Note: the PDK is modified. The flow below ran on ASAP7 with modified .lib files, in which the cells' delays, pin capacitances and power were randomly rescaled. The results are therefore not those of the original ASAP7. The other PDK files (.lef, .gds, wire RC) are unchanged.

<file path="src/rtl/rv_mem_sequencer_if.sv">
// Shared memory channel between rv_mem_sequencer (master) and the memory (slave).
// A transfer completes in the cycle where mem_req && mem_ack.
interface rv_mem_sequencer_if;
  logic        mem_req;
  logic        mem_we;
  logic [2:0]  mem_funct3;
  logic [60:0] mem_address;
  logic [63:0] mem_wdata;
  logic        mem_ack;
  logic [63:0] mem_rdata;

  modport master (
    output mem_req, mem_we, mem_funct3, mem_address, mem_wdata,
    input  mem_ack, mem_rdata
  );

  modport slave (
    input  mem_req, mem_we, mem_funct3, mem_address, mem_wdata,
    output mem_ack, mem_rdata
  );
endinterface

</file>
<file path="src/rtl/rv_mem_sequencer.sv">
// Multi-cycle sequencer for one rv_cpu: owns pc, fetches the instruction window and
// serialises fetch and data accesses onto one memory port. RV_MEM_SEQUENCER_FETCH_CACHE_EN adds a 2-entry fetch buffer.
module rv_mem_sequencer #(
  parameter logic [63:0] reset_pc = 64'h0
) (
  input  logic                 clock,
  input  logic                 reset,
  output logic [62:0]          cpu_pc,
  output logic [63:0]          cpu_inst,
  input  logic [62:0]          cpu_pcnext,
  input  logic                 cpu_halt,
  input  logic                 cpu_ram_load,
  input  logic                 cpu_ram_store,
  input  logic [2:0]           cpu_ram_funct3,
  input  logic [60:0]          cpu_ram_address,
  input  logic [63:0]          cpu_ram_store_value,
  output logic [63:0]          cpu_ram_load_value,
  output logic                 commit,
  output logic                 halted,
  rv_mem_sequencer_if.master   mem
);

  localparam logic [2:0] IDLE   = 3'd0;
  localparam logic [2:0] FETCH0 = 3'd1;
  localparam logic [2:0] FETCH1 = 3'd2;
  localparam logic [2:0] EXEC   = 3'd3;
  localparam logic [2:0] DATA   = 3'd4;
  localparam logic [2:0] COMMIT = 3'd5;
  localparam logic [2:0] HALTED = 3'd6;

  logic [2:0]  state_q, state_d;
  logic [62:0] pc_q, pc_d;
  logic [62:0] pcnext_q;
  logic [60:0] addr_q;
  logic [2:0]  funct3_q;
  logic [63:0] wdata_q;
  logic        we_q;
  logic [63:0] fetch_lo_q;
  logic [63:0] inst_q;
  logic [63:0] load_q;

  logic        in_fetch;
  logic [60:0] fetch_addr;
  logic        fetch_hit;
  logic [63:0] hit_data;
  logic        xfer;
  logic        fetch_done;
  logic [63:0] fetch_word;
  logic [63:0] fetch_window;
  logic        misaligned;
  logic        exec_commit;

  assign in_fetch   = (state_q == FETCH0) || (state_q == FETCH1);
  assign fetch_addr = (state_q == FETCH1) ? pc_q[62:2] + 61'd1 : pc_q[62:2];
  assign misaligned = pc_q[1:0] != 2'b00;

  assign mem.mem_req = (in_fetch && !fetch_hit) || (state_q == DATA);
  assign xfer        = mem.mem_req && mem.mem_ack;
  assign fetch_done  = in_fetch && (fetch_hit || xfer);
  assign fetch_word  = fetch_hit ? hit_data : mem.mem_rdata;

  // In FETCH1 fetch_word is the upper doubleword; pc[2:1] selects the 16-bit parcel offset.
  assign fetch_window = 64'({fetch_word, fetch_lo_q} >> {pc_q[1:0], 4'b0000});

  // Fields are driven purely from state and captured registers, so they stay stable until ack.
  assign mem.mem_address = in_fetch ? fetch_addr : (state_q == DATA) ? addr_q : 61'd0;
  assign mem.mem_we      = (state_q == DATA) && we_q;
  assign mem.mem_wdata   = ((state_q == DATA) && we_q) ? wdata_q : 64'd0;
  assign mem.mem_funct3  = in_fetch ? 3'b011 : (state_q == DATA) ? funct3_q : 3'b000;

  assign exec_commit = (state_q == EXEC) && !cpu_halt && !cpu_ram_load && !cpu_ram_store;
  assign commit      = exec_commit || (state_q == COMMIT);
  assign halted      = state_q == HALTED;

  assign cpu_pc             = pc_q;
  assign cpu_inst           = inst_q;
  assign cpu_ram_load_value = load_q;

`ifdef RV_MEM_SEQUENCER_FETCH_CACHE_EN
  logic [60:0] tag_q   [2];
  logic [63:0] cdata_q [2];
  logic [1:0]  valid_q;
  logic        rr_q;
  logic        hit0, hit1;
  logic        fill;
  logic        store_done;

  assign hit0       = valid_q[0] && (tag_q[0] == fetch_addr);
  assign hit1       = valid_q[1] && (tag_q[1] == fetch_addr);
  assign fetch_hit  = in_fetch && (hit0 || hit1);
  assign hit_data   = hit0 ? cdata_q[0] : cdata_q[1];
  assign fill       = in_fetch && xfer;
  assign store_done = (state_q == DATA) && xfer && we_q;

  always_ff @(posedge clock or negedge reset) begin
    if (!reset) begin
      valid_q <= 2'b00;
      rr_q    <= 1'b0;
    end else begin
      for (int i = 0; i < 2; i++) begin
        if (store_done && valid_q[i] && (tag_q[i] == addr_q)) valid_q[i] <= 1'b0;
      end
      if (fill) begin
        valid_q[rr_q] <= 1'b1;
        rr_q          <= ~rr_q;
      end
    end
  end

  // NOTE: tag/data storage is not reset; the valid bits alone make stale contents harmless.
  always_ff @(posedge clock) begin
    if (fill) begin
      tag_q[rr_q]   <= fetch_addr;
      cdata_q[rr_q] <= mem.mem_rdata;
    end
  end
`else
  assign fetch_hit = 1'b0;
  assign hit_data  = 64'd0;
`endif

  // NOTE: every output of this block gets a default first, otherwise a missed branch infers a latch.
  always_comb begin
    state_d = state_q;
    pc_d    = pc_q;
    case (state_q)
      IDLE:   state_d = FETCH0;
      FETCH0: if (fetch_done) state_d = misaligned ? FETCH1 : EXEC;
      FETCH1: if (fetch_done) state_d = EXEC;
      EXEC: begin
        if (cpu_halt)                          state_d = HALTED;
        else if (cpu_ram_load || cpu_ram_store) state_d = DATA;
        else begin
          state_d = FETCH0;
          pc_d    = cpu_pcnext;
        end
      end
      DATA:   if (xfer) state_d = COMMIT;
      COMMIT: begin
        state_d = FETCH0;
        pc_d    = pcnext_q;
      end
      HALTED: state_d = HALTED;
      default: state_d = IDLE;
    endcase
  end

  // NOTE: sequential state uses non-blocking assignments so all registers update from pre-edge values.
  always_ff @(posedge clock or negedge reset) begin
    if (!reset) begin
      state_q    <= IDLE;
      pc_q       <= reset_pc[63:1];
      pcnext_q   <= '0;
      addr_q     <= '0;
      funct3_q   <= '0;
      wdata_q    <= '0;
      we_q       <= 1'b0;
      fetch_lo_q <= '0;
      inst_q     <= '0;
      load_q     <= '0;
    end else begin
      state_q <= state_d;
      pc_q    <= pc_d;
      if ((state_q == FETCH0) && fetch_done) begin
        fetch_lo_q <= fetch_word;
        if (!misaligned) inst_q <= fetch_word;
      end
      if ((state_q == FETCH1) && fetch_done) inst_q <= fetch_window;
      // CPU outputs are only valid in EXEC, so everything the access and commit need is held here.
      if (state_q == EXEC) begin
        pcnext_q <= cpu_pcnext;
        addr_q   <= cpu_ram_address;
        funct3_q <= cpu_ram_funct3;
        wdata_q  <= cpu_ram_store_value;
        we_q     <= cpu_ram_store;
      end
      if ((state_q == DATA) && xfer && !we_q) load_q <= mem.mem_rdata;
    end
  end

endmodule

</file>
<file path="src/flat_wrapper.sv">
// flat-port wrapper written by rule: the top's interface ports become plain ports
module rv_mem_sequencer_flat 
#(
  parameter logic [63:0] reset_pc = 64'h0
)
  (clock, reset, cpu_pc, cpu_inst, cpu_pcnext, cpu_halt, cpu_ram_load, cpu_ram_store, cpu_ram_funct3, cpu_ram_address, cpu_ram_store_value, cpu_ram_load_value, commit, halted, mem_mem_req, mem_mem_we, mem_mem_funct3, mem_mem_address, mem_mem_wdata, mem_mem_ack, mem_mem_rdata);
  rv_mem_sequencer_if mem_i ();
  input  logic clock;
  input  logic reset;
  output logic [62:0] cpu_pc;
  output logic [63:0] cpu_inst;
  input  logic [62:0] cpu_pcnext;
  input  logic cpu_halt;
  input  logic cpu_ram_load;
  input  logic cpu_ram_store;
  input  logic [2:0] cpu_ram_funct3;
  input  logic [60:0] cpu_ram_address;
  input  logic [63:0] cpu_ram_store_value;
  output logic [63:0] cpu_ram_load_value;
  output logic commit;
  output logic halted;
  output wire logic [$bits(mem_i.mem_req)-1:0] mem_mem_req;
  output wire logic [$bits(mem_i.mem_we)-1:0] mem_mem_we;
  output wire logic [$bits(mem_i.mem_funct3)-1:0] mem_mem_funct3;
  output wire logic [$bits(mem_i.mem_address)-1:0] mem_mem_address;
  output wire logic [$bits(mem_i.mem_wdata)-1:0] mem_mem_wdata;
  input wire logic [$bits(mem_i.mem_ack)-1:0] mem_mem_ack;
  input wire logic [$bits(mem_i.mem_rdata)-1:0] mem_mem_rdata;
  assign mem_mem_req = mem_i.mem_req;
  assign mem_mem_we = mem_i.mem_we;
  assign mem_mem_funct3 = mem_i.mem_funct3;
  assign mem_mem_address = mem_i.mem_address;
  assign mem_mem_wdata = mem_i.mem_wdata;
  assign mem_i.mem_ack = mem_mem_ack;
  assign mem_i.mem_rdata = mem_mem_rdata;
  rv_mem_sequencer #(.reset_pc(reset_pc)) u_core (.clock(clock), .reset(reset), .cpu_pc(cpu_pc), .cpu_inst(cpu_inst), .cpu_pcnext(cpu_pcnext), .cpu_halt(cpu_halt), .cpu_ram_load(cpu_ram_load), .cpu_ram_store(cpu_ram_store), .cpu_ram_funct3(cpu_ram_funct3), .cpu_ram_address(cpu_ram_address), .cpu_ram_store_value(cpu_ram_store_value), .cpu_ram_load_value(cpu_ram_load_value), .commit(commit), .halted(halted), .mem(mem_i));
endmodule
</file>
<file path="config.mk">
export PLATFORM = asap7
export DESIGN_NAME = rv_mem_sequencer_flat
export DESIGN_NICKNAME = d
export VERILOG_FILES = /design/src/rtl/rv_mem_sequencer_if.sv /design/src/rtl/rv_mem_sequencer.sv /design/src/flat_wrapper.sv
export SDC_FILE = /design/constraint.sdc
export NUM_CORES = 1
export LEC_CHECK = 0
export ABC_AREA = 1
export BUFFER_PORTS_ARGS = -buffer_cell BUFx2_ASAP7_75t_R
export CAP_MARGIN = 5
export CELL_PAD_IN_SITES_DETAIL_PLACEMENT = 0
export CELL_PAD_IN_SITES_GLOBAL_PLACEMENT = 1
export CORE_MARGIN = 1
export CORE_UTILIZATION = 35
export CORNER = WC
export DETAILED_ROUTE_END_ITERATION = 8
export GPL_TIMING_DRIVEN = 1
export PLACE_DENSITY_LB_ADDON = 0.2
export SYNTH_ARGS = -nofsm -noshare
export SYNTH_HDL_FRONTEND = slang
export SYNTH_SLANG_ARGS = --single-unit
export TNS_END_PERCENT = 30
export WC_NLDM_LIB_FILES = /design/modified/asap7sc7p5t_AO_RVT_SS_nldm_211120.lib /design/modified/asap7sc7p5t_INVBUF_RVT_SS_nldm_220122.lib /design/modified/asap7sc7p5t_OA_RVT_SS_nldm_211120.lib /design/modified/asap7sc7p5t_SIMPLE_RVT_SS_nldm_211120.lib /design/modified/asap7sc7p5t_SEQ_RVT_SS_nldm_220123.lib
</file>
<file path="constraint.sdc">
# times in ps, capacitances in fF
create_clock -name clock -period 470 [get_ports clock]
set_clock_uncertainty 20 [all_clocks]
set_input_delay 94 -clock clock [delete_from_list [all_inputs] [get_ports clock]]
set_output_delay 94 -clock clock [all_outputs]
set_load 0.5 [all_outputs]
</file>
<file path="asap7_excerpts/config.mk">
# From asap7/config.mk (excerpt)
# A value set with ?= is a default, which the design's own settings replace.
export DONT_USE_CELLS          = *x1p*_ASAP7* *xp*_ASAP7*
export DONT_USE_CELLS          += SDF* ICG*
export MIN_ROUTING_LAYER       ?= M2
export MIN_CLK_ROUTING_LAYER   ?= M4
export MAX_ROUTING_LAYER       ?= M7
</file>
<file path="asap7_excerpts/tech.lef">
# From asap7/lef/asap7_tech_1x_201209.lef (excerpt)
LAYER M2
  TYPE ROUTING ;
  DIRECTION HORIZONTAL ;
  WIDTH 0.018 ;
  PITCH 0.045 0.036 ;
END M2
LAYER M3
  TYPE ROUTING ;
  DIRECTION VERTICAL ;
  PITCH 0.036 ;
  WIDTH 0.018 ;
END M3
LAYER M4
  TYPE ROUTING ;
  DIRECTION HORIZONTAL ;
  PITCH 0.048 ;
  WIDTH 0.024 ;
END M4
LAYER M5
  TYPE ROUTING ;
  DIRECTION VERTICAL ;
  PITCH 0.048 ;
  WIDTH 0.024 ;
END M5
LAYER M6
  TYPE ROUTING ;
  DIRECTION HORIZONTAL ;
  PITCH 0.064 ;
  WIDTH 0.032 ;
END M6
LAYER M7
  TYPE ROUTING ;
  DIRECTION VERTICAL ;
  PITCH 0.064 ;
  WIDTH 0.032 ;
  TYPE ROUTING ;
  DIRECTION VERTICAL ;
END M7
# From asap7/lef/asap7sc7p5t_28_R_1x_220121a.lef (excerpt)
SITE asap7sc7p5t
  CLASS CORE ;
  SIZE 0.054 BY 0.270 ;
END asap7sc7p5t
</file>
<file path="asap7_excerpts/setRC.tcl">
# From asap7/setRC.tcl (excerpt)
# Resistance in kohm and capacitance in fF, per um of wire. Final timing uses extracted values instead.
set_layer_rc -layer M2 -resistance 4.62311E-02 -capacitance 1.84542E-01
set_layer_rc -layer M3 -resistance 3.63251E-02 -capacitance 1.53955E-01
set_layer_rc -layer M4 -resistance 2.03083E-02 -capacitance 1.89434E-01
set_layer_rc -layer M5 -resistance 1.93005E-02 -capacitance 1.71593E-01
set_layer_rc -layer M6 -resistance 1.18619E-02 -capacitance 1.76146E-01
set_layer_rc -layer M7 -resistance 1.25311E-02 -capacitance 1.47030E-01
set_wire_rc -signal -resistance 3.23151E-02 -capacitance 1.73323E-01
set_wire_rc -clock -resistance 5.13971E-02 -capacitance 1.44549E-01
</file>
<file path="asap7_excerpts/modified/cells.lib">
/* Modified .lib (not the original ASAP7 values) */
/* Excerpt of the modified library that the flow read. It holds, for a selection of cell families,
   the type with the most total area after synthesis of run 1. It also covers part of the worst
   setup path after synthesis of run 1. Some of that path's arcs have their delay table, with only
   the index points near the path's slews and loads. Of an arc's conditions, only those that set its
   delay on the path are kept. Further tables are examples, with their first few index points only.
   All files have the units and conditions of the first. Everything else is left out. */
/* /design/modified/asap7sc7p5t_AO_RVT_SS_nldm_211120.lib (modified) */
library (asap7sc7p5t_AO_RVT_SS_nldm_211120) {
  delay_model : table_lookup;
  capacitive_load_unit (1,ff);
  leakage_power_unit : "1pW";
  time_unit : "1ps";
  voltage_unit : "1V";
  input_threshold_pct_fall : 50;
  input_threshold_pct_rise : 50;
  nom_voltage : 0.63;
  output_threshold_pct_fall : 50;
  output_threshold_pct_rise : 50;
  slew_lower_threshold_pct_fall : 10;
  slew_lower_threshold_pct_rise : 10;
  slew_upper_threshold_pct_fall : 90;
  slew_upper_threshold_pct_rise : 90;
  lu_table_template (delay_template_7x7_x1) {
    variable_1 : input_net_transition;
    variable_2 : total_output_net_capacitance;
  }
  power_lut_template (power_template_7x7_x1) {
    variable_1 : input_transition_time;
    variable_2 : total_output_net_capacitance;
  }
  cell (AO21x1_ASAP7_75t_R) {
    area : 0.08748;
    leakage_power () {
      value : 2090.2;
    }
    pin (Y) {
      direction : output;
      function : "(A1 * A2) + (B)";
      internal_power () {
        related_pin : "B";
        when : "(!A1 * !A2)";
        rise_power (power_template_7x7_x1) {
          index_1 ("5, 10, 20");
          index_2 ("0.72, 1.44, 2.88");
          values ( \
            "0.0776134, 0.0801594, 0.0821052", \
            "0.0753652, 0.0780098, 0.0801394", \
            "0.0712316, 0.0735715, 0.0762211" \
          );
        }
      }
    }
    pin (A1) {
      direction : input;
      capacitance : 0.463055;
      rise_capacitance : 0.463055;
      fall_capacitance : 0.456354;
    }
    pin (A2) {
      direction : input;
      capacitance : 0.475427;
      rise_capacitance : 0.475213;
      fall_capacitance : 0.475427;
    }
    pin (B) {
      direction : input;
      capacitance : 0.476227;
      rise_capacitance : 0.472807;
      fall_capacitance : 0.476227;
    }
  }
  cell (AO22x1_ASAP7_75t_R) {
    area : 0.13122;
    pin (Y) {
      direction : output;
      function : "(A1 * A2) + (B1 * B2)";
      timing () {
        related_pin : "B1";
        timing_sense : positive_unate;
        timing_type : combinational;
        when : "(!A1 * A2 * B2)";
        cell_fall (delay_template_7x7_x1) {
          index_1 ("5, 10, 20, 40");
          index_2 ("0.72, 1.44");
          values ( \
            "23.1476, 26.2953", \
            "23.9357, 27.0687", \
            "25.7043, 28.8495", \
            "29.6694, 32.8309" \
          );
        }
      }
    }
    pin (A1) {
      direction : input;
      capacitance : 0.312673;
      rise_capacitance : 0.312673;
      fall_capacitance : 0.311415;
    }
    pin (A2) {
      direction : input;
      capacitance : 0.342611;
      rise_capacitance : 0.340474;
      fall_capacitance : 0.342611;
    }
    pin (B1) {
      direction : input;
      capacitance : 0.332829;
      rise_capacitance : 0.332829;
      fall_capacitance : 0.328523;
    }
    pin (B2) {
      direction : input;
      capacitance : 0.355843;
      rise_capacitance : 0.355843;
      fall_capacitance : 0.355678;
    }
  }
}
/* /design/modified/asap7sc7p5t_INVBUF_RVT_SS_nldm_220122.lib (modified) */
library (asap7sc7p5t_INVBUF_RVT_SS_nldm_211120) {
  lu_table_template (delay_template_7x7_x1) {
    variable_1 : input_net_transition;
    variable_2 : total_output_net_capacitance;
  }
  cell (BUFx2_ASAP7_75t_R) {
    area : 0.0729;
    leakage_power () {
      value : 4035.83;
    }
    pin (Y) {
      direction : output;
      function : "A";
      timing () {
        related_pin : "A";
        timing_sense : positive_unate;
        timing_type : combinational;
        cell_fall (delay_template_7x7_x1) {
          index_1 ("40, 80");
          index_2 ("2.88, 5.76");
          values ( \
            "42.8597, 50.4137", \
            "53.809, 61.6537" \
          );
        }
      }
    }
    pin (A) {
      direction : input;
      capacitance : 0.369745;
      rise_capacitance : 0.369745;
      fall_capacitance : 0.369654;
    }
  }
  cell (INVx1_ASAP7_75t_R) {
    area : 0.04374;
    leakage_power () {
      value : 940.52;
    }
    pin (Y) {
      direction : output;
      function : "!A";
    }
    pin (A) {
      direction : input;
      capacitance : 0.405136;
      rise_capacitance : 0.405136;
      fall_capacitance : 0.404678;
    }
  }
  cell (INVx4_ASAP7_75t_R) {
    area : 0.08748;
    pin (Y) {
      direction : output;
      function : "!A";
      timing () {
        related_pin : "A";
        timing_sense : negative_unate;
        timing_type : combinational;
        cell_rise (delay_template_7x7_x1) {
          index_1 ("10, 20");
          index_2 ("2.88, 5.76, 11.52");
          values ( \
            "11.8968, 16.9109, 26.8846", \
            "15.5294, 20.8466, 30.8051" \
          );
        }
      }
    }
    pin (A) {
      direction : input;
      capacitance : 1.51966;
      rise_capacitance : 1.51966;
      fall_capacitance : 1.51832;
    }
  }
}
/* /design/modified/asap7sc7p5t_OA_RVT_SS_nldm_211120.lib (modified) */
library (asap7sc7p5t_OA_RVT_SS_nldm_211120) {
  lu_table_template (delay_template_7x7_x1) {
    variable_1 : input_net_transition;
    variable_2 : total_output_net_capacitance;
  }
  cell (OA21x2_ASAP7_75t_R) {
    area : 0.10206;
    leakage_power () {
      value : 5066.23;
    }
    pin (Y) {
      direction : output;
      function : "(A1 * B) + (A2 * B)";
      timing () {
        related_pin : "A1";
        timing_sense : positive_unate;
        timing_type : combinational;
        cell_rise (delay_template_7x7_x1) {
          index_1 ("5, 10, 20");
          index_2 ("1.44, 2.88, 5.76");
          values ( \
            "31.7072, 37.7995, 48.4329", \
            "33.3148, 39.4155, 50.0525", \
            "36.9397, 43.0114, 53.6564" \
          );
        }
      }
    }
    pin (A1) {
      direction : input;
      capacitance : 0.364234;
      rise_capacitance : 0.360915;
      fall_capacitance : 0.364234;
    }
    pin (A2) {
      direction : input;
      capacitance : 0.385476;
      rise_capacitance : 0.385476;
      fall_capacitance : 0.384923;
    }
    pin (B) {
      direction : input;
      capacitance : 0.377442;
      rise_capacitance : 0.377442;
      fall_capacitance : 0.373138;
    }
  }
}
/* /design/modified/asap7sc7p5t_SIMPLE_RVT_SS_nldm_211120.lib (modified) */
library (asap7sc7p5t_SIMPLE_RVT_SS_nldm_211120) {
  lu_table_template (delay_template_7x7_x1) {
    variable_1 : input_net_transition;
    variable_2 : total_output_net_capacitance;
  }
  power_lut_template (power_template_7x7_x1) {
    variable_1 : input_transition_time;
    variable_2 : total_output_net_capacitance;
  }
  cell (AND2x2_ASAP7_75t_R) {
    area : 0.08748;
    leakage_power () {
      value : 5104.12;
    }
    pin (Y) {
      direction : output;
      function : "(A * B)";
      timing () {
        related_pin : "A";
        timing_sense : positive_unate;
        timing_type : combinational;
        cell_rise (delay_template_7x7_x1) {
          index_1 ("5, 10");
          index_2 ("1.44, 2.88");
          values ( \
            "29.1815, 35.0328", \
            "30.6521, 36.5004" \
          );
        }
      }
    }
    pin (A) {
      direction : input;
      capacitance : 0.295347;
      rise_capacitance : 0.295347;
      fall_capacitance : 0.288522;
    }
    pin (B) {
      direction : input;
      capacitance : 0.323656;
      rise_capacitance : 0.323326;
      fall_capacitance : 0.323656;
    }
  }
  cell (NAND2x1_ASAP7_75t_R) {
    area : 0.08748;
    leakage_power () {
      value : 1948.01;
    }
    pin (Y) {
      direction : output;
      function : "(!A) + (!B)";
    }
    pin (A) {
      direction : input;
      capacitance : 0.619682;
      rise_capacitance : 0.619682;
      fall_capacitance : 0.597921;
    }
    pin (B) {
      direction : input;
      capacitance : 0.619377;
      rise_capacitance : 0.619316;
      fall_capacitance : 0.619377;
    }
  }
  cell (NAND3x2_ASAP7_75t_R) {
    area : 0.2916;
    pin (Y) {
      direction : output;
      function : "(!A) + (!B) + (!C)";
      timing () {
        related_pin : "C";
        timing_sense : negative_unate;
        timing_type : combinational;
        cell_rise (delay_template_7x7_x1) {
          index_1 ("10, 20, 40");
          index_2 ("2.88, 5.76, 11.52, 23.04");
          values ( \
            "18.3954, 24.8453, 37.4296, 62.4028", \
            "20.7841, 27.1702, 39.8491, 64.8052", \
            "25.7216, 32.1613, 44.825, 69.5272" \
          );
        }
      }
    }
    pin (A) {
      direction : input;
      capacitance : 1.65305;
      rise_capacitance : 1.65101;
      fall_capacitance : 1.65305;
    }
    pin (B) {
      direction : input;
      capacitance : 1.61421;
      rise_capacitance : 1.61421;
      fall_capacitance : 1.55595;
    }
    pin (C) {
      direction : input;
      capacitance : 1.4782;
      rise_capacitance : 1.4782;
      fall_capacitance : 1.40937;
    }
  }
  cell (NOR2x1_ASAP7_75t_R) {
    area : 0.08748;
    leakage_power () {
      value : 1893.54;
    }
    pin (Y) {
      direction : output;
      function : "(!A * !B)";
      timing () {
        related_pin : "A";
        timing_sense : negative_unate;
        timing_type : combinational;
        cell_rise (delay_template_7x7_x1) {
          index_1 ("5, 10");
          index_2 ("0.72, 1.44, 2.88");
          values ( \
            "9.90074, 13.2023, 19.7334", \
            "11.0595, 14.3856, 20.9435" \
          );
        }
      }
      internal_power () {
        related_pin : "B";
        rise_power (power_template_7x7_x1) {
          index_1 ("5, 10, 20");
          index_2 ("0.72, 1.44");
          values ( \
            "0.116391, 0.118085", \
            "0.11327, 0.115302", \
            "0.110753, 0.112406" \
          );
        }
      }
    }
    pin (A) {
      direction : input;
      capacitance : 0.846185;
      rise_capacitance : 0.821783;
      fall_capacitance : 0.846185;
    }
    pin (B) {
      direction : input;
      capacitance : 0.860089;
      rise_capacitance : 0.860089;
      fall_capacitance : 0.858538;
    }
  }
  cell (OR4x1_ASAP7_75t_R) {
    area : 0.10206;
    leakage_power () {
      value : 2127.88;
    }
    pin (Y) {
      direction : output;
      function : "(A) + (B) + (C) + (D)";
      timing () {
        related_pin : "A";
        timing_sense : positive_unate;
        timing_type : combinational;
        cell_rise (delay_template_7x7_x1) {
          index_1 ("5, 10");
          index_2 ("0.72, 1.44");
          values ( \
            "19.1399, 23.9849", \
            "21.0005, 25.8464" \
          );
        }
      }
    }
    pin (A) {
      direction : input;
      capacitance : 0.426571;
      rise_capacitance : 0.426571;
      fall_capacitance : 0.424401;
    }
    pin (B) {
      direction : input;
      capacitance : 0.392608;
      rise_capacitance : 0.38768;
      fall_capacitance : 0.392608;
    }
    pin (C) {
      direction : input;
      capacitance : 0.389507;
      rise_capacitance : 0.383419;
      fall_capacitance : 0.389507;
    }
    pin (D) {
      direction : input;
      capacitance : 0.404208;
      rise_capacitance : 0.396774;
      fall_capacitance : 0.404208;
    }
  }
  cell (TIEHIx1_ASAP7_75t_R) {
    area : 0.04374;
    leakage_power () {
      value : 2.07648;
    }
    pin (H) {
      direction : output;
      function : "1";
    }
  }
  cell (XOR2x2_ASAP7_75t_R) {
    area : 0.16038;
    leakage_power () {
      value : 5529.77;
    }
    pin (Y) {
      direction : output;
      function : "(A * !B) + (!A * B)";
      timing () {
        related_pin : "A";
        timing_sense : positive_unate;
        timing_type : combinational;
        when : "!B";
        cell_rise (delay_template_7x7_x1) {
          index_1 ("5, 10");
          index_2 ("1.44, 2.88, 5.76");
          values ( \
            "29.8049, 35.3138, 44.8057", \
            "31.1191, 36.6163, 46.1015" \
          );
        }
      }
    }
    pin (A) {
      direction : input;
      capacitance : 0.694749;
      rise_capacitance : 0.642476;
      fall_capacitance : 0.694749;
    }
    pin (B) {
      direction : input;
      capacitance : 0.738948;
      rise_capacitance : 0.738948;
      fall_capacitance : 0.732385;
    }
  }
}
/* /design/modified/asap7sc7p5t_SEQ_RVT_SS_nldm_220123.lib (modified) */
library (asap7sc7p5t_SEQ_RVT_SS_nldm_220123) {
  lu_table_template (delay_template_7x7) {
    variable_1 : input_net_transition;
    variable_2 : total_output_net_capacitance;
  }
  power_lut_template (passive_power_template_7x1) {
    variable_1 : input_transition_time;
  }
  cell (DFFASRHQNx1_ASAP7_75t_R) {
    area : 0.37908;
    leakage_power () {
      value : 6006.59;
    }
    pin (QN) {
      direction : output;
      function : "IQN";
      timing () {
        related_pin : "CLK";
        timing_sense : non_unate;
        timing_type : rising_edge;
        cell_fall (delay_template_7x7) {
          index_1 ("5, 10, 20");
          index_2 ("0.72, 1.44, 2.88, 5.76");
          values ( \
            "73.1142, 81.6255, 94.5435, 113.244", \
            "74.7814, 83.312, 96.2325, 114.92", \
            "78.1499, 86.659, 99.584, 118.28" \
          );
        }
      }
    }
    pin (CLK) {
      direction : input;
      capacitance : 0.381904;
      rise_capacitance : 0.381904;
      fall_capacitance : 0.381388;
      internal_power () {
        when : "(!D * !RESETN * !SETN * !QN)";
        rise_power (passive_power_template_7x1) {
          index_1 ("5, 10, 20");
          values ( \
            "0.229249, 0.227552, 0.224862" \
          );
        }
      }
    }
    pin (D) {
      direction : input;
      capacitance : 0.464474;
      rise_capacitance : 0.464474;
      fall_capacitance : 0.45909;
    }
    pin (RESETN) {
      direction : input;
      capacitance : 0.619542;
      rise_capacitance : 0.619542;
      fall_capacitance : 0.616938;
    }
    pin (SETN) {
      direction : input;
      capacitance : 0.903241;
      rise_capacitance : 0.903241;
      fall_capacitance : 0.902792;
    }
    ff (IQN,IQNN) {
      clear : "!SETN";
      clocked_on : "CLK";
      next_state : "!D";
      preset : "!RESETN";
    }
  }
}
</file>
The following results are with the modified .lib, not the original.
# [After elaboration in Yosys (flattened, before gate mapping)]
# Index checks and enable logic that the tools add are counted.
# W data, S select, Z words.
[word_totals] regBits=450 latchBits=0 ramBits=0 rom_bits=0 input_bits=261 out_inout_bits=323 word_cells=69 memories=0
[op_classes] add_sub_neg=1 multipliers=0 div=0 magnitude_cmp=0 n_eq_ne=12 shift=1 n_mux=19 bitwise_logic=0 n_reduce_logical=26
[op_table] cell="$mux W64" count=4
[op_table] cell="$mux W61" count=3
[op_table] cell="$shr A128 B6 Y64" count=1
[op_table] cell="$mux W63" count=2
[op_table] cell="$pmux W63 S2" count=1
[op_table] cell="$add A61 B1 Y61 const B" count=1
[op_table] cell="$mux W3" count=7
[op_table] cell="$pmux W3 S6" count=1
[op_table] cell="$logic_and A1 B1 Y1" count=10
[op_table] cell="$eq A3 B3 Y1 const B" count=3
[op_table] cell="$eq A3 B2 Y1 const B" count=2
[op_table] cell="$ne A2 B1 Y1 const B" count=3
[op_table] cell="$ne A2 B2 Y1 const B" count=3
[op_table] cell="$reduce_and A3 Y1" count=2
[op_table] cell="$reduce_bool A2 Y1" count=3
[op_table] cell="$logic_not A1 Y1" count=4
[op_table] cell="$logic_or A1 B1 Y1" count=4
[op_table] cell="$eq A3 B1 Y1 const B" count=1
[op_table] cell="$logic_not A3 Y1" count=1
[op_table] cell="$reduce_and A2 Y1" count=1
[op_table] cell="$reduce_or A2 Y1" count=1
[op_table] cell="$mux W1" count=1

# [Depth between registers and ports, before layout]
# Gate-level depths: netlist of run 1.
[logic_depth] ltp_word=8 mapped_depth=11 depth_no_buf=10

# [Worst setup path after synthesis of run 1]
# OpenSTA, ideal clock, no wires.
[synth_path] path_kind="reg2out" start="register u_core.state_q[0]" end="output port mem_mem_address[25]" t_arrival_ps=339.5 slack_ps=16.5 path_stages_with_launch=10 path_buffers=3 path_cell_list="DFFASRHQNx1 BUFx2 NAND3x2 INVx3 AO21x2 INVx4 BUFx3 BUFx6f AOI21x1 AO22x1"
[synth_via] elab_chain_len=3
[synth_lines] element="start, declared" line_no="rv_mem_sequencer.sv:31" source="logic [2:0] state_q, state_d;"
[synth_lines] element="start signal, assigned" line_no="rv_mem_sequencer.sv:162" source="state_q <= state_d;"
[synth_lines] element="$eq A3 B3 Y1 (tied with other cells)" line_no="rv_mem_sequencer.sv:66" source="assign mem.mem_address = in_fetch ? fetch_addr : (state_q == DATA) ? addr_q : 61'd0;"
[synth_lines] element="$mux W61 (tied with other cells)" line_no="rv_mem_sequencer.sv:66"
[synth_lines] element="$mux W61 (*)" line_no="rv_mem_sequencer.sv:66"
[synth_lines] element="end, declared" line_no="flat_wrapper.sv:25" source="output wire logic [$bits(mem_i.mem_address)-1:0] mem_mem_address;"
# Mark *: on every way between the ends. The rest lies on a longest branch, timed or not.

# [Final worst setup path of run 1]
[layout_path] start="register u_core.state_q[2]" end="output port mem_mem_address[12]"
# Same word-level chain as after synthesis.

# [Cells and area after synthesis of run 1, for the excerpt's cell types]
[synth_cell_usage] cell="DFFASRHQNx1" count=450 area_um2=170.586
[synth_cell_usage] cell="NOR2x1" count=696 area_um2=60.886
[synth_cell_usage] cell="AO21x1" count=497 area_um2=43.478
[synth_cell_usage] cell="NAND2x1" count=320 area_um2=27.994
[synth_cell_usage] cell="BUFx2" count=235 area_um2=17.132
[synth_cell_usage] cell="OA21x2" count=152 area_um2=15.513
[synth_cell_usage] cell="INVx1" count=316 area_um2=13.822
[synth_cell_usage] cell="AND2x2" count=35 area_um2=3.062
[synth_cell_usage] cell="AO22x1" count=12 area_um2=1.575
[synth_cell_usage] cell="OR4x1" count=15 area_um2=1.531
[synth_cell_usage] cell="XOR2x2" count=2 area_um2=0.321
[synth_cell_usage] cell="NAND3x2" count=1 area_um2=0.292
[synth_cell_usage] cell="INVx4" count=2 area_um2=0.175
[synth_cell_usage] cell="TIEHIx1" count=1 area_um2=0.044
[synth_cell_usage] cell="other types (22)" count=311 area_um2=42.486
[synth_cell_usage] cell="all cells" count=3045 area_um2=398.894

# [Worst setup path after synthesis of run 1, arc by arc]
# OpenSTA, ideal clock, no wires.
[synth_path_start] path_kind="reg2out" launch_clock_arrival_ps=0.0
[synth_arcs] cell="DFFASRHQNx1" arc="CLK->QN" edges="rise->fall" input_transition_ps=0.0 fanout=3 load_cap_fF=1.62 arc_delay_ps=81.6
[synth_arcs] cell="BUFx2" arc="A->Y" edges="fall->fall" input_transition_ps=42.6 fanout=10 load_cap_fF=5.22 arc_delay_ps=49.7
[synth_arcs] cell="NAND3x2" arc="C->Y" edges="fall->rise" input_transition_ps=32.0 fanout=9 load_cap_fF=7.67 arc_delay_ps=34.4
[synth_arcs] cell="INVx3" arc="A->Y" edges="rise->fall" input_transition_ps=50.9 fanout=7 load_cap_fF=3.82 arc_delay_ps=25.5
[synth_arcs] cell="AO21x2" arc="B->Y" edges="fall->fall" input_transition_ps=26.6 fanout=4 load_cap_fF=2.71 arc_delay_ps=30.0
[synth_arcs] cell="INVx4" arc="A->Y" edges="fall->rise" input_transition_ps=15.2 fanout=7 load_cap_fF=4.40 arc_delay_ps=16.5
[synth_arcs] cell="BUFx3" arc="A->Y" edges="rise->rise" input_transition_ps=21.2 fanout=10 load_cap_fF=5.05 arc_delay_ps=34.9
[synth_arcs] cell="BUFx6f" arc="A->Y" edges="rise->rise" input_transition_ps=29.0 fanout=10 load_cap_fF=9.33 arc_delay_ps=35.5
[synth_arcs] cell="AOI21x1" arc="B->Y" edges="rise->fall" input_transition_ps=27.3 fanout=1 load_cap_fF=0.33 arc_delay_ps=8.5
[synth_arcs] cell="AO22x1" arc="B1->Y" edges="fall->fall" input_transition_ps=10.4 fanout=1 load_cap_fF=0.50 arc_delay_ps=23.0
[synth_capture] t_arrival_ps=339.5 required_time_ps=356.0 slack_ps=16.5

The following results are with the modified .lib, not the original.
==> results of run 1 <==
==> through the flow <==
stage               instances  util (%)  cell area [µm²]  hold slack [ps]
floorplan                3494         -              419             48.3
global placement         4260      41.5              469             61.6
detailed placement       4260      41.5              469             62.0
CTS                      4858      46.7              527           0.0874
global route             4867      46.9              529            0.149
finish                   4867      46.9              529             8.36
==> timing repair <==
item	4_1_cts	5_1_grt
hold endpoints to repair	418	6
pin swaps	22	15
cloned	8	0
hold buffers	508	6
setup buffers	15	3
gates resized for setup	95	23
setup endpoints to repair	133	164
==> synthesized netlist by cell type (8+ instances only) <==
cell,instances
INVx1,316
NAND2x1,320
DFFASRHQNx1,450
AO32x1,13
BUFx3,21
AOI22x1,23
OR4x1,15
NOR3x1,8
AO21x2,28
OAI21x1,21
NOR2x1,696
AOI221x1,23
BUFx12f,12
AOI21x1,71
AO22x1,12
AND2x2,35
OA21x2,152
AO21x1,497
OR2x2,9
BUFx2,235
NAND3x1,46
BUFx6f,11
==> flip-flops by register name (all words and copies together) (netlist names) <==
| name | count |
|---|---|
| u_core.funct3_q | 3 |
| u_core.addr_q | 61 |
| u_core.cpu_inst | 64 |
| u_core.cpu_pc | 63 |
| u_core.fetch_lo_q | 64 |
| u_core.wdata_q | 64 |
| u_core.cpu_ram_load_value | 64 |
| u_core.state_q | 3 |
| u_core.pcnext_q | 63 |
| u_core.we_q | 1 |
==> power by group <==
part,total [µW],leakage (µW),internal (µW),switching [µW]
Sequential,1990,1.61,1660,329
Clock,652,0.602,337,314
Combinational,2610,7.49,1290,1310
==> cell families after synthesis <==
group,count (synthesis),synth area share [%]
xor+xnor,2,0.0804
flops,450,42.8
simple gates,1137,26.1
buf+inv,605,9.64
other cells,1,0.0110
compound gates,850,21.4
==> worst paths after layout <==
kind | to | cells after the start
worst max-delay path | mem_mem_address[12] | 9
worst min-delay path | u_core.state_q[1] | 3
worst max register to register | u_core.cpu_inst[16] | 11
worst min register to register | u_core.cpu_inst[45] | 3
max in group asynchronous | u_core.wdata_q[39] | 4
min in group asynchronous | u_core.pcnext_q[53] | 3
==> cells in the final DEF (no fill, tap or decap), types with 16 or more instances in the layout <==
master,count
AOI22x1,23
AOI221x1,23
AO21x2,29
BUFx3,26
BUFx2,1064
DFFASRHQNx1,450
BUFx12f,16
OA21x2,152
AND2x2,34
AOI21x1,71
OAI21x1,21
NOR2x1,681
BUFx6f,168
NAND3x1,43
INVx1,306
TIEHIx1,450
NOR2x2,17
BUFx16f,34
AO21x1,496
NAND2x1,310
==> worst reg2reg max path, stage delays in order (launching register included) <==
cell and delay, ps:
DFFASRHQNx1 87, BUFx6f 37, NAND3x2 29, INVx4 21, AO21x2 33, INVx8 24, BUFx4f 42, AOI211x1 14
BUFx6f 40, BUFx12f 49, NOR2x1 17, AO21x2 15
==> layout make-up <==
type | instances | area [µm²]
Clock buffer | 43 | 12.2
Clock inverter | 24 | 2.27
Fill cell | 6286 | 599
Inverter | 322 | 14.6
Multi-Input combinational cell | 1989 | 192
Sequential cell | 450 | 171
Tap cell | 311 | 9.07
Tie cell | 450 | 19.7
Timing Repair Buffer | 1277 | 109
Timing Repair inverter | 1 | 0.102
==> routing by layer <==
layer	vias to the layer above	wire length [µm]	track usage, %
M7	-	6	0
M1	12100	-	-
M5	2	556	2.95
M2	17900	4770	26.5
M6	2	0	0
M4	406	1170	3.47
M3	1767	5590	21.8
==> results.md, run 1 <==
* HPWL after DPL at 8980 µm
* Reg2reg start: u_core.state_q[2]
* Failing checks: negative setup slack
* Worst Tran Pin Value at 224 ps
* Crit path launch: u_core.state_q[2]
* GR Util All Layers at 11.1%
* Final WL at 12100 µm
* Mapped Area at 399 µm²
* Clock root cell: BUFx8
* WP data required at 356 ps
* Final Hold Vio Count at 0
* Fin worst setup slack at -100 ps
* Largest net degree at the start of global routing at 63
* Leakage at 9.70 µW
* Clock slew at reported path FFs at 17 ps
* First-pass GRT wire length at 17600 µm
* Synth Register Bits at 450
* Detail Route Antenna Nets at 0
* DR DRC count at 0
* Final #Nets at 4789
* CP delay by family, top: buffers and inverters
* Total negative setup slack at -10717 ps
* Share of the synthesized area in the top cell type at 42.8%
* Reg2Reg Setup Slack at 10 ps
* CTS tree: done
* Max VDD drop at 3690 µV
* Slew Limit Fails at 0
* Clk buf depth at 3
* Core area at 0.00113 mm²
* Largest area contributor in the netlist: DFFASRHQNx1
* Final setup viols at 131
* Num CTS Buffers at 37
* Clock tree sinks at 450
* Fin crit share at 121%
* Hold Crit Class: in2reg
* Vias per cell at 6.61
* Mapped Cells at 3045
* Syn-to-layout area delta at 32.7%
* Synth async-reset ratio at 100%
* FP Rows at 124
* Die span in y at 35.8 µm
* Vias at 32200
* I/O Buffers at 583
* Top post-synthesis cells by area: DFFASRHQNx1 (43%), NOR2x1 (15%), AO21x1 (11%), NAND2x1 (7.0%), BUFx2 (4.3%)
* Initial DRC count at 619
* # diodes at 0
* Post-synth cell types at 36
* Count of boundary I/O pins at 584
* Slew HR at 30.1%
* Worst-Skew Late Latency at 124 ps
* Synth Area per Inst at 0.131 µm²
* Worst endpoint data arrival time at 456 ps
* DR WL/cell at 2.49 µm
* Critical path endpoint category: output pin
* Crit path time final at 570 ps
* DRT Pass-1 Iters at 4
* PD cells at 9910 mW/mm²
* Outcome: finished with violations
* Post-synth top flop: DFFASRHQNx1
* Startpoint of the lowest-slack hold path: mem_mem_ack
* Layout cell share with drive strength beyond 1 at 35.6%
* Initial Util at 35.4%
* Synth warnings at 1
* Vias in the first global route at 29100
* Die Wd at 35.8 µm
* Crit path cell chain: BUFx6f > NAND3x2 > INVx4 > AO21x2 > INVx8 > BUFx12f > NOR2x1 > AO32x1 > BUFx3
* Pre-CTS setup slack at 16.9 ps
* Setup CP Type: reg2out
* RSZ-0062 raised after global routing: true
* Full die area at 0.00128 mm²
* Sequential-to-total area share from yosys stat at 42.8%
* Critical path fanouts, max at 8
* H-Tree Depth at 2
* WP buf/inv at 5
* Tot Pwr at 5250 µW
* Gr ovfl total at 0
* Routability Congestion at 0.611
* Peak Freq at 1.75 GHz
* Crit-path slowest cell: DFFASRHQNx1
* Max cap viols at 0
* Worst Setup Start Kind: flop
* Worst path max stage delay at 87 ps
No activity file was read; power rests on OpenSTA's default activity.
==> inputs of run 2 (changes only) <==
ABC_AREA = not set   (was 1)
The following results are with the modified .lib, not the original.
==> run 2 against run 1 <==
The flow still finishes with violations (negative setup slack). Critical path depth decreased by 2. Wire length up 1.9%. Fmax down 18%.
==> results.md, run 2 <==
* Final #Nets at 4494 (-6.2%)
* Vias in the first global route at 28300 (-2.6%)
* Worst Tran Pin Value at 141 ps (-82.3 ps)
* CP delay by family, top: simple AND/OR/NAND/NOR gates
* FP Rows at 120 (-3.2%)
* Placed instance count at 3967 (-6.9%)
* FF-to-FF End: u_core.cpu_inst[14]
* Comb power frac at 51.7% (+2.1 points)
* Full die area at 0.00120 mm² (-6.1%)
* Largest net degree at the start of global routing at 56 (-11%)
* Post-synth cell types at 30 (-17%)
* GR Util All Layers at 12.0% (+0.81 points)
* Peak Freq at 1.43 GHz (-18%)
* Crit path cell chain: OR4x1 > OR3x1 > OR5x1 > BUFx6f > OA211x2 > OR3x1 > BUFx3
* Sequential-to-total area share from yosys stat at 45.7% (+3.0 points)
* FILL cells at 5767 (-8.3%)
* Layout cell share with drive strength beyond 1 at 40.7% (+5.1 points)
* Fin util at 48.4% (+1.5 points)
* Clock share of power at 11.7% (-0.7 points)
* Fin crit share at 149% (+28 points)
* Synth Register Bits at 450 (unchanged)
* Clk buf depth at 3 (unchanged)
* Synth Area per Inst at 0.136 µm² (+4.1%)
* Clock slew at reported path FFs at 18 ps (about the same)
* Detail Route Antenna Nets at 0 (unchanged)
* Die span in y at 34.6 µm (-3.1%)
* PD cells at 10700 mW/mm² (+7.9%)
* Num CTS Buffers at 36 (-2.7%)
* Final Non-Filler Cells at 4560 (-6.3%)
* DR DRC count at 0 (unchanged)
* Crit path capture: mem_mem_address[50]
* Top post-synthesis cells by area: DFFASRHQNx1 (46%), NOR2x1 (11%), AO21x1 (8.6%), BUFx2 (6.1%), NAND2x1 (3.2%)
* Net switching fraction of the power at 35.1% (-2.0 points)
* Synth async-reset ratio at 100% (unchanged)
* Setup CP Type: reg2out
* Clock tree sinks at 450 (unchanged)
* DR WL/cell at 2.70 µm (+8.8%)
* Fin worst setup slack at -230 ps (-129 ps)
* Die Wd at 34.6 µm (-3.1%)
* Share of the synthesized area in the top cell type at 45.7% (+3.0 points)
* HPWL after DPL at 9130 µm (+1.7%)
* Mapped Cells at 2735 (-10%)
* Synth warnings at 1 (unchanged)
* RSZ-0062 raised after global routing: true
* Slew HR at 55.8% (+26 points)
* Crit-path slowest cell: DFFASRHQNx1
* Gr ovfl total at 0 (unchanged)
* Post-synth top flop: DFFASRHQNx1
* Reg2Reg Setup Slack at 17 ps (+7 ps)
* Failing checks: negative setup slack
* Vias per cell at 7.04 (+6.6%)
* Largest area contributor in the netlist: DFFASRHQNx1
* Startpoint of the lowest-slack hold path: mem_mem_rdata[7]
* H-Tree Depth at 2 (unchanged)
* Tot Pwr at 5470 µW (+4.2%)
* WP data required at 356 ps (about the same)
* First-pass GRT wire length at 17600 µm (+0.20%)
* Cell area after layout at 511 µm² (-3.4%)
* Count of boundary I/O pins at 584 (unchanged)
* Critical path endpoint category: output pin
* Outcome: finished with violations
* List of most frequent post-synthesis cells: NOR2x1 (453), DFFASRHQNx1 (450), AO21x1 (366)
* Final Hold Vio Count at 0 (unchanged)
* Hold Crit Class: in2reg
* Crit path time final at 700 ps (+129 ps)
* FF-to-FF path depth at 9 (-2)
* Placed cell areas at 453 µm² (-3.3%)
* Worst Setup Start Kind: flop
* Initial Util at 35.3% (-0.052 points)
* Mapped Area at 373 µm² (-6.5%)
* Crit path launch: u_core.cpu_pc[3]
* Worst endpoint data arrival time at 586 ps (+129 ps)
* Vias at 32100 (-0.16%)
* Routability Congestion at 0.612 (+0.15%)
* Seq pwr share at 36.5% (-1.4 points)
* Internal Pwr Total at 3540 µW (+7.5%)
* Worst path max stage delay at 86 ps (about the same)
* Core area at 0.00106 mm² (-6.3%)
* Slew Limit Fails at 0 (unchanged)
* Final WL at 12300 µm (+1.9%)
* Leakage at 10.0 µW (+3.4%)
* WP buf/inv at 2 (-3)
* Cell with the most instances after synthesis: NOR2x1
* Initial DRC count at 627 (+1.3%)
* Max VDD drop at 4410 µV (+20%)
* Critical Path Stages at 7 (-2)
* Clock root cell: BUFx8
* CP most frequent cell: OR3x1
* DRT Pass-1 Iters at 6 (+2)
* Net Switching at 1920 µW (-1.4%)
* Syn-to-layout area delta at 37.1%
* Commonest non-fill, non-tap cell in the layout: BUFx2
* Critical path fanouts, max at 9 (+1)
* I/O Buffers at 583 (unchanged)
* Most frequent cells in the layout: BUFx2 (996), NOR2x1 (450), DFFASRHQNx1 (450), TIEHIx1 (450), AO21x1 (366)
* Max cap viols at 0 (unchanged)
* Final setup viols at 133 (+1.5%)
* Worst-Skew Late Latency at 125 ps (about the same)
* Reg2reg start: u_core.state_q[2]
* # diodes at 0 (unchanged)
* CTS tree: done
## run 2: cells by family after synthesis
kind of cell	share of synthesized area (%)
AND/OR/NAND/NOR	23.0
AO/OA/AOI/OAI	21.2
buffers and inverters	9.53
flip-flops	45.7
XOR/XNOR	0.516
other	0.0117
## run 2: power by group through the flow
| stage | Combinational, µW | Sequential [µW] | Clock, µW |
|---|---|---|---|
| after floorplan | 1960 | 1950 | 0 |
| after global placement | 2700 | 2010 | 0 |
| after detailed placement | 2700 | 2010 | 0 |
| after CTS | 2820 | 2000 | 650 |
| after global routing | 2990 | 2030 | 680 |
| final | 2830 | 2000 | 642 |
## run 2: layout make-up
cell class	count	area [µm²]	share of cell area [%]
tie cells	450	19.7	3.85
clock buffers	46	12.1	2.36
repair buffers	1344	119	23.4
multi-input cells	1708	168	32.8
flip-flops and latches	450	171	33.4
clock inverters	18	2.16	0.422
well taps	301	8.78	1.72
inverters	243	10.9	2.12
## run 2: how the worst min path moves through the flow
| stage | end | slack (ps) | cells past startpoint |
|---|---|---|---|
| after global placement | u_core.cpu_pc[54] | 48 | 1 |
| final | u_core.cpu_ram_load_value[7] | 11 | 3 |
| after CTS | u_core.cpu_ram_load_value[7] | 0.2 | 3 |
| after detailed placement | u_core.cpu_pc[36] | 49 | 1 |
| after floorplan | u_core.cpu_pc[10] | 48 | 1 |
| after global routing | u_core.fetch_lo_q[29] | 0.1 | 3 |
## run 2: stage by stage
stage | TNS [ps] | hold slack (ps) | worst slack [ps]
detailed placement | -4112 | 49.3 | -112
floorplan | -3513 | 47.7 | -107
global route | -20774 | 0.145 | -251
finish | -17687 | 10.9 | -230
global placement | -4053 | 48.5 | -107
CTS | -18891 | 0.221 | -238
## run 2: routing by layer
metal	wire length, µm	track usage, %
M7	0	0
M2	4690	28.9
M5	616	3.46
M3	5530	22.3
M4	1490	4.39
M6	0	0
## run 2: worst register-to-register path: stages, from the launching register on
cell and delay, ps:
DFFASRHQNx1 88, BUFx6f 41, AND2x4 33, BUFx6f 25, AND2x2 31, OAI21x1 26
BUFx6f 42, BUFx6f 46, AO221x1 26, OA21x2 35
## run 2: what timing repair did
| item | CTS | global route |
|---|---|---|
| hold buffers | 500 | 8 |
| setup buffers | 12 | 7 |
| setup endpoints to repair | 134 | 134 |
| endpoints found under the hold margin | 429 | 10 |
| gates resized for setup | 119 | 23 |
| pin swaps | 66 | 25 |
| cloned | 2 | 0 |
==> inputs of run 3 (changes only) <==
SKIP_CTS_REPAIR_TIMING = 1   (was not set)
The following results are with the modified .lib, not the original.
==> run 3 against run 2 <==
The run still ends with negative setup slack unresolved. Clock power barely moved. Global-route usage fell by 0.54 points. Count of clock-buffer cells in the layout did not move. Register-to-register slack got worse by 4 ps. Hold slack improved by 0.13 ps. Wire length did not move. Sequential power barely moved. Critical path type unchanged. Largest power group unchanged.
==> results.md, run 3 (same netlist as run 2, synthesis figures left out) <==
* Outcome: finished with violations
* Failing checks: negative setup slack
* Full die area at 0.00120 mm² (unchanged)
* Cell area after layout at 510 µm² (-0.28%)
* Max cap viols at 0 (unchanged)
* Commonest non-fill, non-tap cell in the layout: BUFx2
* # diodes at 0 (unchanged)
* DR DRC count at 0 (unchanged)
* CTS tree: done
* HPWL after DPL at 9130 µm (unchanged)
* Fin crit share at 149% (about the same)
* Max VDD drop at 4410 µV (-0.17%)
* Vias in the first global route at 25700 (-9.3%)
* Fin worst setup slack at -229 ps (+0.188 ps)
* Initial Util at 35.3% (unchanged)
* PD cells at 10700 mW/mm² (+0.26%)
* Leakage at 9.90 µW (-1.4%)
* H-Tree Depth at 2 (unchanged)
* Vias at 32200 (+0.12%)
* Internal Pwr Total at 3530 µW (about the same)
* Most frequent cells in the layout: BUFx2 (1019), NOR2x1 (451), DFFASRHQNx1 (450), TIEHIx1 (450), AO21x1 (366)
* DRT Pass-1 Iters at 6 (unchanged)
* Clock share of power at 11.8% (about the same)
* DR WL/cell at 2.71 µm (+0.15%)
* Reg2Reg Setup Slack at 13 ps (-4 ps)
* FP Rows at 120 (unchanged)
* Fin util at 48.3% (-0.14 points)
* Crit path time final at 699 ps (-0.188 ps)
* Final Hold Vio Count at 0 (unchanged)
* Routability Congestion at 0.612 (unchanged)
* Hold Crit Class: in2reg
* First-pass GRT wire length at 16700 µm (-5.4%)
* Total area of multi-input combinational cells at 168 µm² (about the same)
* Detail Route Antenna Nets at 0 (unchanged)
* FF-to-FF End: u_core.cpu_inst[14]
* I/O Buffers at 583 (unchanged)
* FF-to-FF path depth at 9 (unchanged)
* Peak Freq at 1.43 GHz (about the same)
* Final #Nets at 4487 (-0.16%)
* Worst Tran Pin Value at 140 ps (-1.33 ps)
* Vias per cell at 7.06 (+0.28%)
* Die span in y at 34.6 µm (unchanged)
* Final WL at 12300 µm (unchanged)
* Core area at 0.00106 mm² (unchanged)
* Slew HR at 56.2% (+0.41 points)
* GR Util All Layers at 11.4% (-0.54 points)
* Net switching fraction of the power at 35.1% (about the same)
* FILL cells at 5782 (+0.26%)
* Layout cell share with drive strength beyond 1 at 40.6% (-0.12 points)
* Clk buf depth at 3 (unchanged)
* Placed cell areas at 453 µm² (unchanged)
* Sequential cell area at 171 µm² (unchanged)
* Count of boundary I/O pins at 584 (unchanged)
* Syn-to-layout area delta at 36.7%
* Clock root cell: BUFx8
* Final setup viols at 132 (-0.75%)
* Reg2reg start: u_core.state_q[2]
* Clock tree sinks at 450 (unchanged)
* Crit path launch: u_core.cpu_pc[34]
* Largest net degree at the start of global routing at 67 (+20%)
* Setup CP Type: reg2out
* Initial DRC count at 677 (+8.0%)
* Seq pwr share at 36.5% (about the same)
* Slew Limit Fails at 0 (unchanged)
* Net Switching at 1920 µW (about the same)
* RSZ-0062 raised after global routing: true
* Worst-Skew Late Latency at 123 ps (-2 ps)
* Clock slew at reported path FFs at 18 ps (about the same)
* Comb power frac at 51.7% (about the same)
* Critical path fanouts, max at 6 (-3)
* Gr ovfl total at 0 (unchanged)
* Die Wd at 34.6 µm (unchanged)
* Critical path endpoint category: output pin
* Crit path capture: mem_mem_address[54]
* Num CTS Buffers at 36 (unchanged)
* Worst endpoint data arrival time at 585 ps (about the same)
* WP data required at 356 ps (about the same)
* Worst Setup Start Kind: flop
## run 3: power by group through the flow
stage | Clock, µW | Combinational [µW] | Sequential [µW]
floorplan | 0 | 1960 | 1950
global placement | 0 | 2700 | 2010
detailed placement | 0 | 2700 | 2010
CTS | 650 | 2710 | 2000
global route | 680 | 2980 | 2030
finish | 642 | 2830 | 2000
## run 3: worst max-delay path: stages (launching register included)
cell         delay, ps
DFFASRHQNx1         98
OR5x1               75
BUFx6f              33
OR3x1               46
OR5x1               84
OA211x2             57
OR3x1               41
BUFx3               26
## run 3: metrics by stage
stage / std cells / hold slack, ps / power [µW] / TNS [ps] / setup WS [ps]
finish: 4553 / 11.0 / 5470 / -17482 / -229
global placement: 3967 / 48.5 / 4700 / -4053 / -107
CTS: 4031 / -40.3 / 5360 / -20992 / -249
global route: 4553 / 0.145 / 5690 / -20596 / -253
detailed placement: 3967 / 49.3 / 4710 / -4112 / -112
floorplan: 3184 / 47.7 / 3910 / -3513 / -107
## run 3: routing by layer
metal	up-vias	routed length (µm)	global-route usage (%)
M1	11600	-	-
M2	18000	4680	27.1
M3	2131	5580	20.8
M4	401	1510	4.99
M5	0	558	3.77
M6	0	0	0
M7	-	0	0
## run 3: worst min-delay path by stage
stage,startpoint,end,slack [ps],depth (start not counted)
finish,mem_mem_rdata[29],u_core.fetch_lo_q[29],11,3
global route,mem_mem_rdata[29],u_core.fetch_lo_q[29],0.1,3
CTS,cpu_ram_address[18],u_core.addr_q[18],-40,2
detailed placement,u_core.pcnext_q[36],u_core.cpu_pc[36],49,1
global placement,u_core.pcnext_q[54],u_core.cpu_pc[54],48,1
floorplan,u_core.pcnext_q[10],u_core.cpu_pc[10],48,1
## run 3: cell type report
class	count	area share, %
repair buffers	1337	23.1
clock buffers	46	2.36
well taps	301	1.72
clock inverters	18	0.423
multi-input cells	1708	32.9
tie cells	450	3.86
flip-flops and latches	450	33.5
inverters	243	2.13
